<file path="config.mk">
export PLATFORM = ihp-sg13g2
export DESIGN_NAME = parameter_bank
export DESIGN_NICKNAME = d
export VERILOG_FILES = /design/src/rtl/parameter_bank.sv
export SDC_FILE = /design/constraint.sdc
export NUM_CORES = 1
export LEC_CHECK = 0
export BUFFER_PORTS_ARGS = -buffer_cell sg13g2_buf_2
export CAP_MARGIN = 25
export CORE_ASPECT_RATIO = 1.4
export CORE_MARGIN = 24
export CORE_UTILIZATION = 40
export CTS_CLUSTER_SIZE = 4
export DETAILED_ROUTE_END_ITERATION = 10
export PLACE_DENSITY = 0.61
export SLEW_MARGIN = 10
export SYNTH_ARGS = -nofsm -noshare
export SYNTH_HDL_FRONTEND = slang
export SYNTH_SLANG_ARGS = --single-unit
</file>
<file path="constraint.sdc">
create_clock -name clk -period 7.34 [get_ports clk]
set_input_delay 1.101 -clock clk [delete_from_list [all_inputs] [get_ports clk]]
set_output_delay 1.101 -clock clk [all_outputs]
set_load 0.01 [all_outputs]
</file>
<file path="src/rtl/parameter_bank.sv">
// Double-buffered parameter bank: the writer fills a shadow set, commits it, and the
// active set takes a full copy of shadow on the next frame-boundary strobe.
module parameter_bank #(
  parameter int                    DATA_WIDTH  = 36,
  parameter int                    NUM_PARAMS  = 4,
  parameter int                    ADDR_BITS   = 2,
  parameter logic [DATA_WIDTH-1:0] RESET_VALUE = '0
) (
  input  logic                             clk,
  input  logic                             rst,
  input  logic                             buffer_switch_event,
  input  logic                             write_enable,
  input  logic [ADDR_BITS-1:0]             write_addr,
  input  logic [DATA_WIDTH-1:0]            write_data,
  input  logic                             commit,
  input  logic [ADDR_BITS-1:0]             read_addr,
  output logic [DATA_WIDTH-1:0]            read_data,
  output logic [NUM_PARAMS*DATA_WIDTH-1:0] read_data_all,
  output logic                             pending,
  output logic                             dirty,
  output logic                             swap_done,
  output logic                             swap_skipped
);

  // One extra bit so that NUM_PARAMS == 2**ADDR_BITS stays representable.
  localparam logic [ADDR_BITS:0] NUM_ENTRIES = NUM_PARAMS[ADDR_BITS:0];

  logic [DATA_WIDTH-1:0] shadow_q [NUM_PARAMS];
  logic [DATA_WIDTH-1:0] shadow_d [NUM_PARAMS];
  logic [DATA_WIDTH-1:0] active_q [NUM_PARAMS];
  logic [DATA_WIDTH-1:0] active_d [NUM_PARAMS];
  logic pending_q, pending_d;
  logic dirty_q, dirty_d;
  logic swap_done_q, swap_done_d;
  logic swap_skipped_q, swap_skipped_d;
  logic write_ok;
  logic swap_go;

  always_comb begin
    write_ok       = write_enable && ({1'b0, write_addr} < NUM_ENTRIES);
    swap_go        = buffer_switch_event && pending_q;
    shadow_d       = shadow_q;
    active_d       = active_q;
    pending_d      = pending_q;
    dirty_d        = dirty_q;
    swap_done_d    = 1'b0;
    swap_skipped_d = 1'b0;

    // The copy reads shadow_q, so a same-cycle write is not part of this swap.
    if (swap_go) begin
      active_d    = shadow_q;
      pending_d   = 1'b0;
      dirty_d     = 1'b0;
      swap_done_d = 1'b1;
    end else if (buffer_switch_event && dirty_q) begin
      swap_skipped_d = 1'b1;
    end

    if (write_ok) begin
      shadow_d[write_addr] = write_data;
      dirty_d              = 1'b1;
    end

    // Commit re-arms even when it coincides with a swap.
    if (commit) begin
      pending_d = 1'b1;
    end
  end

  always_ff @(posedge clk or posedge rst) begin
    if (rst) begin
      shadow_q       <= '{default: RESET_VALUE};
      active_q       <= '{default: RESET_VALUE};
      pending_q      <= 1'b0;
      dirty_q        <= 1'b0;
      swap_done_q    <= 1'b0;
      swap_skipped_q <= 1'b0;
    end else begin
      shadow_q       <= shadow_d;
      active_q       <= active_d;
      pending_q      <= pending_d;
      dirty_q        <= dirty_d;
      swap_done_q    <= swap_done_d;
      swap_skipped_q <= swap_skipped_d;
    end
  end

  always_comb begin
    read_data = '0;
    if ({1'b0, read_addr} < NUM_ENTRIES) begin
      read_data = active_q[read_addr];
    end
  end

  always_comb begin
    read_data_all = '0;
    for (int i = 0; i < NUM_PARAMS; i++) begin
      read_data_all[i*DATA_WIDTH +: DATA_WIDTH] = active_q[i];
    end
  end

  assign pending      = pending_q;
  assign dirty        = dirty_q;
  assign swap_done    = swap_done_q;
  assign swap_skipped = swap_skipped_q;

endmodule

</file>
<file path="ihp-sg13g2_excerpts/config.mk">
# From ihp-sg13g2/config.mk (excerpt)
# The design's config.mk overrides what is set with ?=.
export DONT_USE_CELLS += \
sg13g2_lgcp_1 \
sg13g2_sighold \
sg13g2_slgcp_1 \
sg13g2_dfrbp_2
export MIN_ROUTING_LAYER    ?= Metal2
export MAX_ROUTING_LAYER    ?= Metal5
</file>
<file path="ihp-sg13g2_excerpts/tech.lef">
# From ihp-sg13g2/lef/sg13g2_tech.lef (excerpt)
LAYER Metal1
  TYPE ROUTING ;
  DIRECTION HORIZONTAL ;
  PITCH 0.42 ;
  WIDTH 0.16 ;
END Metal1
LAYER Metal2
  TYPE ROUTING ;
  DIRECTION VERTICAL ;
  PITCH 0.48 ;
  WIDTH 0.20 ;
END Metal2
LAYER Metal3
  TYPE ROUTING ;
  DIRECTION HORIZONTAL ;
  PITCH 0.42 ;
  WIDTH 0.20 ;
END Metal3
LAYER Metal4
  TYPE ROUTING ;
  DIRECTION VERTICAL ;
  PITCH 0.48 ;
  WIDTH 0.20 ;
END Metal4
LAYER Metal5
  TYPE ROUTING ;
  DIRECTION HORIZONTAL ;
  PITCH 0.42 ;
  WIDTH 0.20 ;
END Metal5
# From ihp-sg13g2/lef/sg13g2_stdcell.lef (excerpt)
SITE CoreSite
  CLASS CORE ;
  SIZE 0.48 BY 3.78 ;
END CoreSite
</file>
<file path="ihp-sg13g2_excerpts/setRC.tcl">
# From ihp-sg13g2/setRC.tcl (excerpt)
# kohm/um and pF/um, for estimates until the routed wires are extracted.
set_layer_rc -layer Metal2 -resistance 2.53519E-03 -capacitance 1.69121E-04
set_layer_rc -layer Metal3 -resistance 1.54329E-03 -capacitance 1.82832E-04
set_layer_rc -layer Metal4 -resistance 6.31424E-04 -capacitance 1.66454E-04
set_layer_rc -layer Metal5 -resistance 6.84051E-04 -capacitance 8.57431E-05
set_wire_rc -signal -resistance 2.07259E-03 -capacitance 1.73072E-04
set_wire_rc -clock -resistance 2.48603E-03 -capacitance 1.44812E-04
</file>
<file path="ihp-sg13g2_excerpts/cells.lib">
/* An excerpt, not the whole library; the values are those that the flow read. Cells: for some kinds
   of gate, the type with the most instances after synthesis of the first run. Some cells of the
   worst setup path after layout of the first run are included. Some of that path's arcs have their
   delay table, in full. Of an arc's conditions, only those that set its delay on the path are kept.
   The other tables are samples, cut to their first index points. Everything else is left out. */
/* ihp-sg13g2/lib/sg13g2_stdcell_typ_1p20V_25C.lib */
library (sg13g2_stdcell_typ_1p20V_25C) {
  delay_model : table_lookup;
  capacitive_load_unit (1,pf);
  leakage_power_unit : "1pW";
  time_unit : "1ns";
  voltage_unit : "1V";
  nom_temperature : 25;
  nom_voltage : 1.2;
  operating_conditions (sg13g2_stdcell_typ_1p20V_25C) {
    process : 1;
    temperature : 25;
    voltage : 1.2;
  }
  power_lut_template (POWER_7x7ds1) {
    variable_1 : input_transition_time;
    variable_2 : total_output_net_capacitance;
  }
  lu_table_template (TIMING_DELAY_7x7ds1) {
    variable_1 : input_net_transition;
    variable_2 : total_output_net_capacitance;
  }
  power_lut_template (passive_POWER_7x1ds1) {
    variable_1 : input_transition_time;
  }
  cell (sg13g2_buf_2) {
    area : 9.072;
    pin (X) {
      direction : "output";
      function : "A";
      timing () {
        related_pin : "A";
        timing_sense : positive_unate;
        timing_type : combinational;
        cell_rise (TIMING_DELAY_7x7ds1) {
          index_1 ("0.0186, 0.0966, 0.174, 0.3294, 0.6408, 1.263, 2.5074");
          index_2 ("0.001, 0.0468, 0.078, 0.1296, 0.216, 0.36, 0.6");
          values ( \
            "0.0560683, 0.126202, 0.169967, 0.241918, 0.362315, 0.562233, 0.895548", \
            "0.0935084, 0.164723, 0.20844, 0.280341, 0.400506, 0.601202, 0.934418", \
            "0.117733, 0.190429, 0.234213, 0.306203, 0.42641, 0.626761, 0.960431", \
            "0.152792, 0.229717, 0.272788, 0.344359, 0.46425, 0.664215, 0.997503", \
            "0.200937, 0.287749, 0.330368, 0.401223, 0.520785, 0.719891, 1.05289", \
            "0.26609, 0.368462, 0.411913, 0.48229, 0.601108, 0.800279, 1.13212", \
            "0.354724, 0.48041, 0.528316, 0.600564, 0.719995, 0.917843, 1.24889" \
          );
        }
        cell_fall (TIMING_DELAY_7x7ds1) {
          index_1 ("0.0186, 0.0966, 0.174, 0.3294, 0.6408, 1.263, 2.5074");
          index_2 ("0.001, 0.0468, 0.078, 0.1296, 0.216, 0.36, 0.6");
          values ( \
            "0.0610477, 0.122568, 0.157706, 0.215185, 0.311077, 0.470558, 0.736255", \
            "0.0973287, 0.160149, 0.195372, 0.252816, 0.348678, 0.508213, 0.773823", \
            "0.121182, 0.185907, 0.221283, 0.278717, 0.374545, 0.533945, 0.799671", \
            "0.154834, 0.224317, 0.259635, 0.317004, 0.4127, 0.572011, 0.837483", \
            "0.200369, 0.278554, 0.314848, 0.371552, 0.466412, 0.625818, 0.890958", \
            "0.25536, 0.348347, 0.386094, 0.442896, 0.537948, 0.696205, 0.961124", \
            "0.323575, 0.436744, 0.478766, 0.539276, 0.635419, 0.794093, 1.05872" \
          );
        }
      }
    }
    pin (A) {
      direction : "input";
      capacitance : 0.00261926;
    }
  }
  cell (sg13g2_buf_8) {
    area : 23.5872;
    cell_leakage_power : 692.69;
    pin (X) {
      direction : "output";
      function : "A";
    }
    pin (A) {
      direction : "input";
      capacitance : 0.00856578;
    }
  }
  cell (sg13g2_dfrbpq_1) {
    area : 48.9888;
    cell_leakage_power : 510.516;
    pin (Q) {
      direction : "output";
      function : "IQ";
    }
    pin (CLK) {
      direction : "input";
      capacitance : 0.00276968;
      internal_power () {
        rise_power (passive_POWER_7x1ds1) {
          index_1 ("0.0186, 0.0966");
          values ( \
            "0.0110468, 0.0106605" \
          );
        }
      }
    }
    pin (D) {
      direction : "input";
      capacitance : 0.00141962;
    }
    pin (RESET_B) {
      direction : "input";
      capacitance : 0.00508666;
    }
    ff (IQ,IQN) {
      clear : "RESET_B'";
      clocked_on : "CLK";
      next_state : "D";
    }
  }
  cell (sg13g2_inv_4) {
    area : 10.8864;
    cell_leakage_power : 251.89;
    pin (Y) {
      direction : "output";
      function : "!(A)";
    }
    pin (A) {
      direction : "input";
      capacitance : 0.0112211;
    }
  }
  cell (sg13g2_mux2_1) {
    area : 18.144;
    cell_leakage_power : 246.339;
    pin (X) {
      direction : "output";
      function : "(!S*A0)+(S*A1)";
      internal_power () {
        related_pin : "S";
        rise_power (POWER_7x7ds1) {
          index_1 ("0.0186, 0.0966");
          index_2 ("0.001, 0.0234, 0.039");
          values ( \
            "0.00907677, 0.00945737, 0.00948487", \
            "0.00898543, 0.00934673, 0.00940513" \
          );
        }
      }
    }
    pin (A0) {
      direction : "input";
      capacitance : 0.00278055;
    }
    pin (A1) {
      direction : "input";
      capacitance : 0.00288461;
    }
    pin (S) {
      direction : "input";
      capacitance : 0.00505031;
    }
  }
  cell (sg13g2_mux4_1) {
    area : 38.1024;
    pin (X) {
      direction : "output";
      function : "(A0*(!S0*!S1))+(A1*(S0*!S1))+(A2*(!S0*S1))+(A3*(S0*S1))";
      timing () {
        related_pin : "S0";
        timing_sense : negative_unate;
        timing_type : combinational;
        when : "(A2 * !A3 * S1)";
        cell_fall (TIMING_DELAY_7x7ds1) {
          index_1 ("0.0186, 0.0966, 0.174, 0.3294, 0.6408, 1.263, 2.5074");
          index_2 ("0.001, 0.0234, 0.039, 0.0648, 0.108, 0.18, 0.3");
          values ( \
            "0.194835, 0.275779, 0.316005, 0.376246, 0.473544, 0.633285, 0.898353", \
            "0.234428, 0.315231, 0.355565, 0.416041, 0.513167, 0.672991, 0.938279", \
            "0.259685, 0.3404, 0.380296, 0.440952, 0.538142, 0.697789, 0.963171", \
            "0.296848, 0.377372, 0.417106, 0.477745, 0.574825, 0.734406, 0.999884", \
            "0.352369, 0.433161, 0.472763, 0.533236, 0.630368, 0.789764, 1.05485", \
            "0.432988, 0.514317, 0.554269, 0.61458, 0.711835, 0.871289, 1.13639", \
            "0.545097, 0.628162, 0.66899, 0.729649, 0.827378, 0.987331, 1.25271" \
          );
        }
      }
    }
    pin (A0) {
      direction : "input";
      capacitance : 0.0027824;
    }
    pin (A1) {
      direction : "input";
      capacitance : 0.00275974;
    }
    pin (A2) {
      direction : "input";
      capacitance : 0.00278105;
    }
    pin (A3) {
      direction : "input";
      capacitance : 0.00284281;
    }
    pin (S0) {
      direction : "input";
      capacitance : 0.00824878;
    }
    pin (S1) {
      direction : "input";
      capacitance : 0.00501805;
    }
  }
  cell (sg13g2_nor3_2) {
    area : 16.3296;
    cell_leakage_power : 185.71;
    pin (Y) {
      direction : "output";
      function : "!(A+B+C)";
    }
    pin (A) {
      direction : "input";
      capacitance : 0.00575969;
    }
    pin (B) {
      direction : "input";
      capacitance : 0.0057518;
    }
    pin (C) {
      direction : "input";
      capacitance : 0.00557185;
    }
  }
}
</file>
After elaboration in Yosys (flattened, before gate mapping)
Index checks and enable logic that the tools add are counted.

Register bits: 292. Input bits: 45. Output and inout port bits: 184. Logic and storage cells: 34.

$lt $le $gt $ge: 3. Muxes and demuxes: 12. Bitwise gates (word level): 2. Reduce and logical (&&, ||, !) cells: 5.

Operators by type and width (count): 144-bit bitwise mux (1); 36-bit two-way mux (3); 36-bit binary-select mux with 2-bit select (1); 36-bit demux with 2-bit select (1); 3-bit >= comparator, second input constant (2); 1-bit two-way mux (6); 2-bit NOT with 3-bit output (2); 2-bit nonzero test (2); 1-bit logical AND (3); 3-bit by 1-bit less-than comparator with 1-bit output, second input constant (1).

Longest topological paths before layout
Gate-level depths: netlist of the first run.

Depth after elaboration: 6. Gate-level depth with buffers: 5.

Worst setup path after synthesis of the first run
Ideal clock, no wire load.

Path kind: input port to output port. From: in read_addr[0]. To: out read_data[15]. Arrival: 1.569 ns. Slack: 4.670 ns. Stages: 3. Buffers on the path: 2. Cells stage by stage: buf_8 -> buf_4 -> mux4_1.

Longest elaborated chain between the ends: 4.

RTL lines: start, declared (RTL line 16) `input logic [ADDR_BITS-1:0] read_addr,`; 2-bit NOT with 3-bit output (not written as such) (RTL line 91) `read_data = active_q[read_addr];`; 36-bit binary-select mux with 2-bit select (RTL line 91); 36-bit two-way mux (not written as such) (2 in series) (RTL line 91); end, declared (RTL line 17) `output logic [DATA_WIDTH-1:0] read_data,`.

No other way between the ends. The select of a mux whose other input is x is not followed.

Worst setup path after layout of the first run
From: in read_addr[0]. To: out read_data[16].

The elaborated chain is that of the path after synthesis.

Cells and area after synthesis of the first run, for the excerpt's cell types
Cells by type: dfrbpq_1 (count 292, area 14304.7 sq um); mux2_1 (count 282, area 5116.6 sq um); mux4_1 (count 36, area 1371.7 sq um); buf_8 (count 17, area 401.0 sq um); inv_4 (count 3, area 32.7 sq um); nor3_2 (count 2, area 32.7 sq um); buf_2 (count 2, area 18.1 sq um); types not in the excerpt (9) (count 36, area 905.4 sq um); total (count 670, area 22182.9 sq um).

Slew, load and delay along the final worst setup path of the first run
Loads are pin plus wire capacitance. Wire resistance can move a delay away from a plain table lookup.

Path kind: input port to output port. Arrival at the input port: 1.1010 ns.

Arc by arc: buf_2 (pins A to X, transitions rise to rise, input wire delay 0.0000 ns, slew at the input 0.0001 ns, fanout 5, output load 0.0564 pF, cell delay 0.1298 ns, arrival at the output 1.2309 ns); buf_1 (pins A to X, transitions rise to rise, input wire delay 0.0010 ns, slew at the input 0.1213 ns, fanout 8, output load 0.1043 pF, cell delay 0.3776 ns, arrival at the output 1.6095 ns); buf_1 (pins A to X, transitions rise to rise, input wire delay 0.0070 ns, slew at the input 0.4268 ns, fanout 7, output load 0.0878 pF, cell delay 0.3942 ns, arrival at the output 2.0106 ns); mux4_1 (pins S0 to X, transitions rise to fall, input wire delay 0.0023 ns, slew at the input 0.3607 ns, fanout 1, output load 0.0110 pF, cell delay 0.3381 ns, arrival at the output 2.3511 ns); buf_2 (pins A to X, transitions fall to fall, input wire delay 0.0002 ns, slew at the input 0.0673 ns, fanout 1, output load 0.0150 pF, cell delay 0.1026 ns, arrival at the output 2.4540 ns).

Arrival: 2.4543 ns. Data required time: 6.2390 ns. Slack: 3.7847 ns.

==> results_dict.tcl, run 1 <==
set metrics [dict create \
    status "complete, but fails checks" \
    violations "max-fanout violations" \
    final-hold-violation-count 0 \
    avgSynthCellArea_um2 33.11 \
    wl_mm 42.35 \
    cpMaxStageDelayCell "buf_1" \
    synth_commonest_cells "292 x dfrbpq_1, 282 x mux2_1, 36 x mux4_1" \
    cts_buffers 90 \
    fin_crit_sh_pct 48.44 \
    cp_num_buf_inv 4 \
    num_io_pins 229 \
    pwr-share-clk_pct 42.4 \
    stdcell_count 1053 \
    cts_tree "built" \
    r2r-end "read_data_all[92]$_DFFE_PP0P_" \
    cts_setup_buffers 0 \
    hold_buffers 0 \
    synth-simple-area-share_pct 0.3354 \
    power_switching_share_pct 18.14 \
    cts.sinks 292 \
    maxSlewViolCount 0 \
    grt_pass1_wl_mm 62.58 \
    synth_top_flop_cell "dfrbpq_1" \
    hpwl_mm 32.17 \
    overflow 0 \
    fill_cells 2734 \
    dp_cells 956 \
    drtAntennaViolNets 0 \
    clk_pin_slew_ps 20 \
    max-slew-margin-rel_pct 81.72 \
    grt_pass1_vias 7654 \
    die_height_um 326.6 \
    finalSetupViolCount 0 \
    crit_fanout 8 \
    crit_chain "buf_2 -> buf_1 -> buf_1 -> mux4_1 -> buf_2" \
    power_mw 5.994 \
    synth_compound_area_share_pct 0.09815 \
    p_comb_share_pct 10.9 \
    die_x_um 247.0 \
    grt_antenna_before_repair 0 \
    r2r-start "pending$_DFFE_PP0P_" \
    io_buffers 228 \
    wl_per_cell_um 40.21 \
    crit_required_ps 6240 \
    cp_top_family "buffers and inverters" \
    p_sw_mw 1.087 \
    cts.path.max_buffers 3 \
    seqPwrFrac_pct 46.6 \
    end_kind "primary output" \
    routed_via_density 6.274 \
    synthCells 670 \
    synth_cell_type_count 16 \
    syn-num-nets 715 \
    fp-row-count 73 \
    synth_seq_cells 292 \
    initial_core_util_pct 40.45 \
    cpPeakStageDelay_ps 390 \
    num_antenna_cells 0 \
    drc 0 \
    initialDrtViolationCount 218 \
    fin_util_pct 51.46 \
    grtUsageTotal_pct 6.889 \
    crit_end "read_data[16]" \
    synth_area_leaders "dfrbpq_1 64%, mux2_1 23%, mux4_1 6.2%, buf_16 2.7%, buf_8 1.8%" \
    min_path_type "flip-flop to flip-flop" \
    h-tree-depth 4 \
    startpoint_type "input pin" \
    core_um2 54830 \
    synth_comb_area_leader "multiplexers" \
    ir_drop_mv 3.961 \
    drive_gt1_share_pct 32.00 \
    vias 6607 \
    path_class "input pin to primary output" \
    yosysWarnings 1 \
    rr_worst_depth 8 \
    synth_top_area_share_pct 64.49 \
    synthesis.area_um2 22180 \
    powerDensity_nw_per_um2 212.4 \
    fin_nets 1093 \
    cts-resized-gates 0 \
    p_int_mw 4.905 \
    gp_congestion 0.5745 \
    muxShareOfSynthArea_pct 29.79 \
    die_area_um2 80690 \
    fmax_ghz 0.2813 \
    maxCapViolations 0 \
    yosys.area.top_type "dfrbpq_1" \
    fin_setup_tns_ps 0 \
    r2r_slack_ps 5360 \
    insertion_delay_ps 390 \
    synth.most_common_cell "dfrbpq_1" \
    fin_crit_ps 3555 \
    yosysSeqAreaShare_pct 64.49 \
    p_leak_nw 1957 \
    first_pass_iters 4 \
    area_delta_synth_final_pct 27.20 \
    path_depth 5 \
    grt_max_degree 17 \
    post_synth_xor_area_fraction_pct 0 \
    worst_slew_pin_slew_ps 458.3 \
    clock_skew_ps 4.335 \
    taps 0 \
    crit_start "read_addr[0]" \
    cts-root-buf "buf_8" \
    worstPathArrival_ps 2450 \
    grt_setup_unrepaired "no" \
    drv_fanout 1 \
]
-- layout make-up --
class	count	area (µm²)	share of cell area [%]
sequential	292	14300	50.70
clock buffer	97	4378	15.52
inverter	6	48.99	0.1736
multi-input combinational	332	6704	23.76
timing repair buffer	326	2780	9.851
-- power by group through the flow --
stage / clock network (mW) / registers, mW / logic [mW]
2_1_floorplan: 0 / 2.82 / 0.344
3_3_place_gp: 0 / 2.81 / 0.659
3_5_place_dp: 0 / 2.81 / 0.666
4_1_cts: 2.57 / 2.80 / 0.669
5_1_grt: 2.64 / 2.84 / 0.708
6_report: 2.54 / 2.79 / 0.656
-- kinds of logic after synthesis --
family / after synthesis
DFF: 292
buffers and inverters: 46
AOI/OAI and AO/OA: 2
and+or+nand+nor: 6
muxes: 324
-- flip-flops by register name (all words and copies together) (netlist names) --
register / count
pending: 1
read_data_all: 144
swap_done: 1
dirty: 1
swap_skipped: 1
shadow_q: 144
-- worst min path at each step --
stage,startpoint,end,slack [ps],cells after the start
floorplan,shadow_q[100]$_DFFE_PP0P_,shadow_q[100]$_DFFE_PP0P_,300,1
global route,shadow_q[136]$_DFFE_PP0P_,read_data_all[28]$_DFFE_PP0P_,310,1
global placement,dirty$_DFFE_PP0P_,swap_skipped$_DFF_PP0_,300,1
CTS,shadow_q[136]$_DFFE_PP0P_,read_data_all[28]$_DFFE_PP0P_,280,1
finish,shadow_q[74]$_DFFE_PP0P_,read_data_all[38]$_DFFE_PP0P_,310,1
detailed placement,shadow_q[133]$_DFFE_PP0P_,read_data_all[25]$_DFFE_PP0P_,300,1
-- per-layer routing --
metal	global-route usage (%)	wire, µm
Metal2	15.76	21530
Metal5	0	0
Metal4	0	63
Metal3	12.11	20750
-- metrics by stage --
stage	hold WS [ps]	setup WS (ps)	instance area (µm²)
after floorplan	298.6	1105	22180
after global placement	302.4	3734	23840
after detailed placement	304.3	3709	23840
after CTS	279.7	3708	28220
after global routing	307.6	3649	28220
final	307.7	3785	28220
-- placed cells by master, fill, tap and decap left out, types with 2 or more instances in the layout --
cell	instances
nor3_2	2
mux4_1	36
buf_2	228
mux2_2	6
buf_1	98
buf_16	96
inv_4	3
nand3_1	2
dfrbpq_1	292
inv_1	3
mux2_1	282
No activity file was read; power rests on OpenSTA's default activity.
==> inputs of run 2 (changes only) <==
- ABC_AREA: unset -> 1
- PLACE_DENSITY: 0.61 -> 0.62
- clock period: 7.34 -> 2.9 ns (I/O delays scaled with it)
==> results_dict.tcl, run 2 <==
set metrics [dict create \
    num_antenna_cells 0 \
    grt_pass1_wl_mm 85.09 \
    grt_max_degree 17 \
    drtAntennaViolNets 0 \
    ir_drop_mv 9.937 \
    end_kind "primary output" \
    hpwl_mm 43.08 \
    yosys.area.top_type "dfrbpq_1" \
    cts_setup_buffers 0 \
    synth_commonest_cells "679 x nand2_1, 292 x dfrbpq_1, 148 x inv_1" \
    synthesis.area_um2 25540 \
    layout_commonest_cell "nand2_1" \
    synth_top_area_share_pct 56.00 \
    cts_buffers 90 \
    worstPathArrival_ps 1560 \
    final-hold-violation-count 0 \
    maxSlewViolCount 0 \
    powerDensity_nw_per_um2 464.8 \
    power_mw 14.52 \
    path_class "input pin to primary output" \
    r2r-start "pending$_DFFE_PP0P_" \
    die_height_um 347.0 \
    synthCells 1596 \
    holdPathEnd "pending$_DFFE_PP0P_" \
    fin_nets 2053 \
    wl_mm 56.09 \
    clock_skew_ps 13.24 \
    hold_buffers 0 \
    cts-root-buf "buf_16" \
    hp-start "commit" \
    overflow 0 \
    cts-resized-gates 0 \
    synth_top_flop_cell "dfrbpq_1" \
    busiest_layer "Metal2" \
    metal2_usage_pct 21.01 \
    cpPeakStageDelay_ps 190 \
    grt_antenna_before_repair 0 \
    dp_cells 1916 \
    drive_gt1_share_pct 17.44 \
    path_common_cell "buf_2" \
    crit_chain "buf_2 -> buf_2 -> buf_2 -> buf_1 -> buf_1 -> nand2_1 -> nand2_1 -> nor2_1 -> nor2_1 -> buf_2" \
    r2r_slack_ps 1430 \
    grt_pass1_vias 11620 \
    synth.most_common_cell "nand2_1" \
    finalSetupViolCount 0 \
    drc 0 \
    core_um2 62840 \
    initialDrtViolationCount 478 \
    min_path_type "input pin to flip-flop" \
    h-tree-depth 4 \
    cts.sinks 292 \
    synth_area_leaders "dfrbpq_1 56%, nand2_1 19%, o21ai_1 4.5%, buf_16 3.4%, inv_1 3.2%" \
    violations "max-fanout violations" \
    grtUsageTotal_pct 8.102 \
    crit_fanout 8 \
    fmax_ghz 0.5016 \
    routed_via_density 5.624 \
    p_leak_nw 2194 \
    die_x_um 261.6 \
    first_pass_iters 4 \
    crit_required_ps 2470 \
    grt_setup_unrepaired "no" \
    maxCapViolations 0 \
    worst_slew_pin_slew_ps 449.8 \
    taps 0 \
    hold_depth 2 \
    r2r-end "read_data_all[32]$_DFFE_PP0P_" \
    insertion_delay_ps 320 \
    area_delta_synth_final_pct 22.31 \
    wl_per_cell_um 27.87 \
    startpoint_type "input pin" \
    synth_cell_type_count 18 \
    fin_crit_sh_pct 68.75 \
    yosysSeqAreaShare_pct 56.00 \
    fp-row-count 78 \
    io_buffers 228 \
    die_area_um2 90770 \
    gp_congestion 0.5410 \
    avgSynthCellArea_um2 16.01 \
    rr_worst_depth 7 \
    fin_util_pct 49.72 \
    max-slew-margin-rel_pct 82.06 \
    final_cell_mix "679 x nand2_1, 292 x dfrbpq_1, 237 x buf_2" \
    grt_use_metal3_pct 12.27 \
    stdcell_count 2013 \
    yosysWarnings 1 \
    syn-num-nets 1641 \
    cpMaxStageDelayCell "buf_2" \
    clk_pin_slew_ps 20 \
    cts.path.max_buffers 3 \
    cts_tree "built" \
    vias 11320 \
    num_io_pins 229 \
    status "complete, but fails checks" \
    initial_core_util_pct 40.65 \
    drv_fanout 1 \
    metal4_usage_pct 0 \
    fin_setup_tns_ps 0 \
    fin_crit_ps 1994 \
    synth_seq_cells 292 \
]
run 2: logic make-up (layout without fill, tap and decap cells):
group	Yosys count	in the layout	synth area share, %
buffers and inverters	248	665	11.85
AO/OA/AOI/OAI	146	146	5.213
flip-flops	292	292	56.00
AND/OR/NAND/NOR	910	910	26.94
run 2: worst max path at each step:
stage / from / endpoint / slack [ps]
3_5_place_dp: read_addr[0] / read_data[24] / 880
3_3_place_gp: read_addr[0] / read_data[22] / 890
5_1_grt: read_addr[0] / read_data[24] / 770
6_report: read_addr[0] / read_data[24] / 910
2_1_floorplan: rst / dirty$_DFFE_PP0P_ / 980
4_1_cts: read_addr[0] / read_data[24] / 870
run 2: per-layer routing:
| metal | wire [µm] | share of wire [%] | vias to the layer above |
|---|---|---|---|
| Metal4 | 893 | 1.6 | 0 |
| Metal5 | 0 | 0 | - |
| Metal3 | 23720 | 42 | 149 |
| Metal1 | - | - | 5943 |
| Metal2 | 31480 | 56 | 5229 |
run 2: area by class of cell:
cell class	count	area, µm²
clock buffers	97	4400
fillers	3640	31590
inverters	152	861.8
multi-input cells	1056	8214
flip-flops and latches	292	14300
repair buffers	416	3464
run 2: per-stage QoR:
stage          hold WS, ps  instance area (µm²)  worst slack, ps
2_1_floorplan        264.5                25550            982.0
3_3_place_gp         276.9                26840            892.5
3_5_place_dp         281.4                26840            878.8
4_1_cts              212.7                31240            873.4
5_1_grt              209.9                31240            766.1
6_report             282.1                31240            906.2
run 2: critical path, delay by kind of cell:
family                 cells  cell delay, ps
AND/OR/NAND/NOR            4             230
buffers and inverters      6             890
run 2: power by group:
| group | internal (mW) | total (mW) | switching, mW |
|---|---|---|---|
| clock network | 4.83 | 6.51 | 1.68 |
| logic | 0.580 | 1.35 | 0.773 |
| registers | 6.34 | 6.66 | 0.321 |
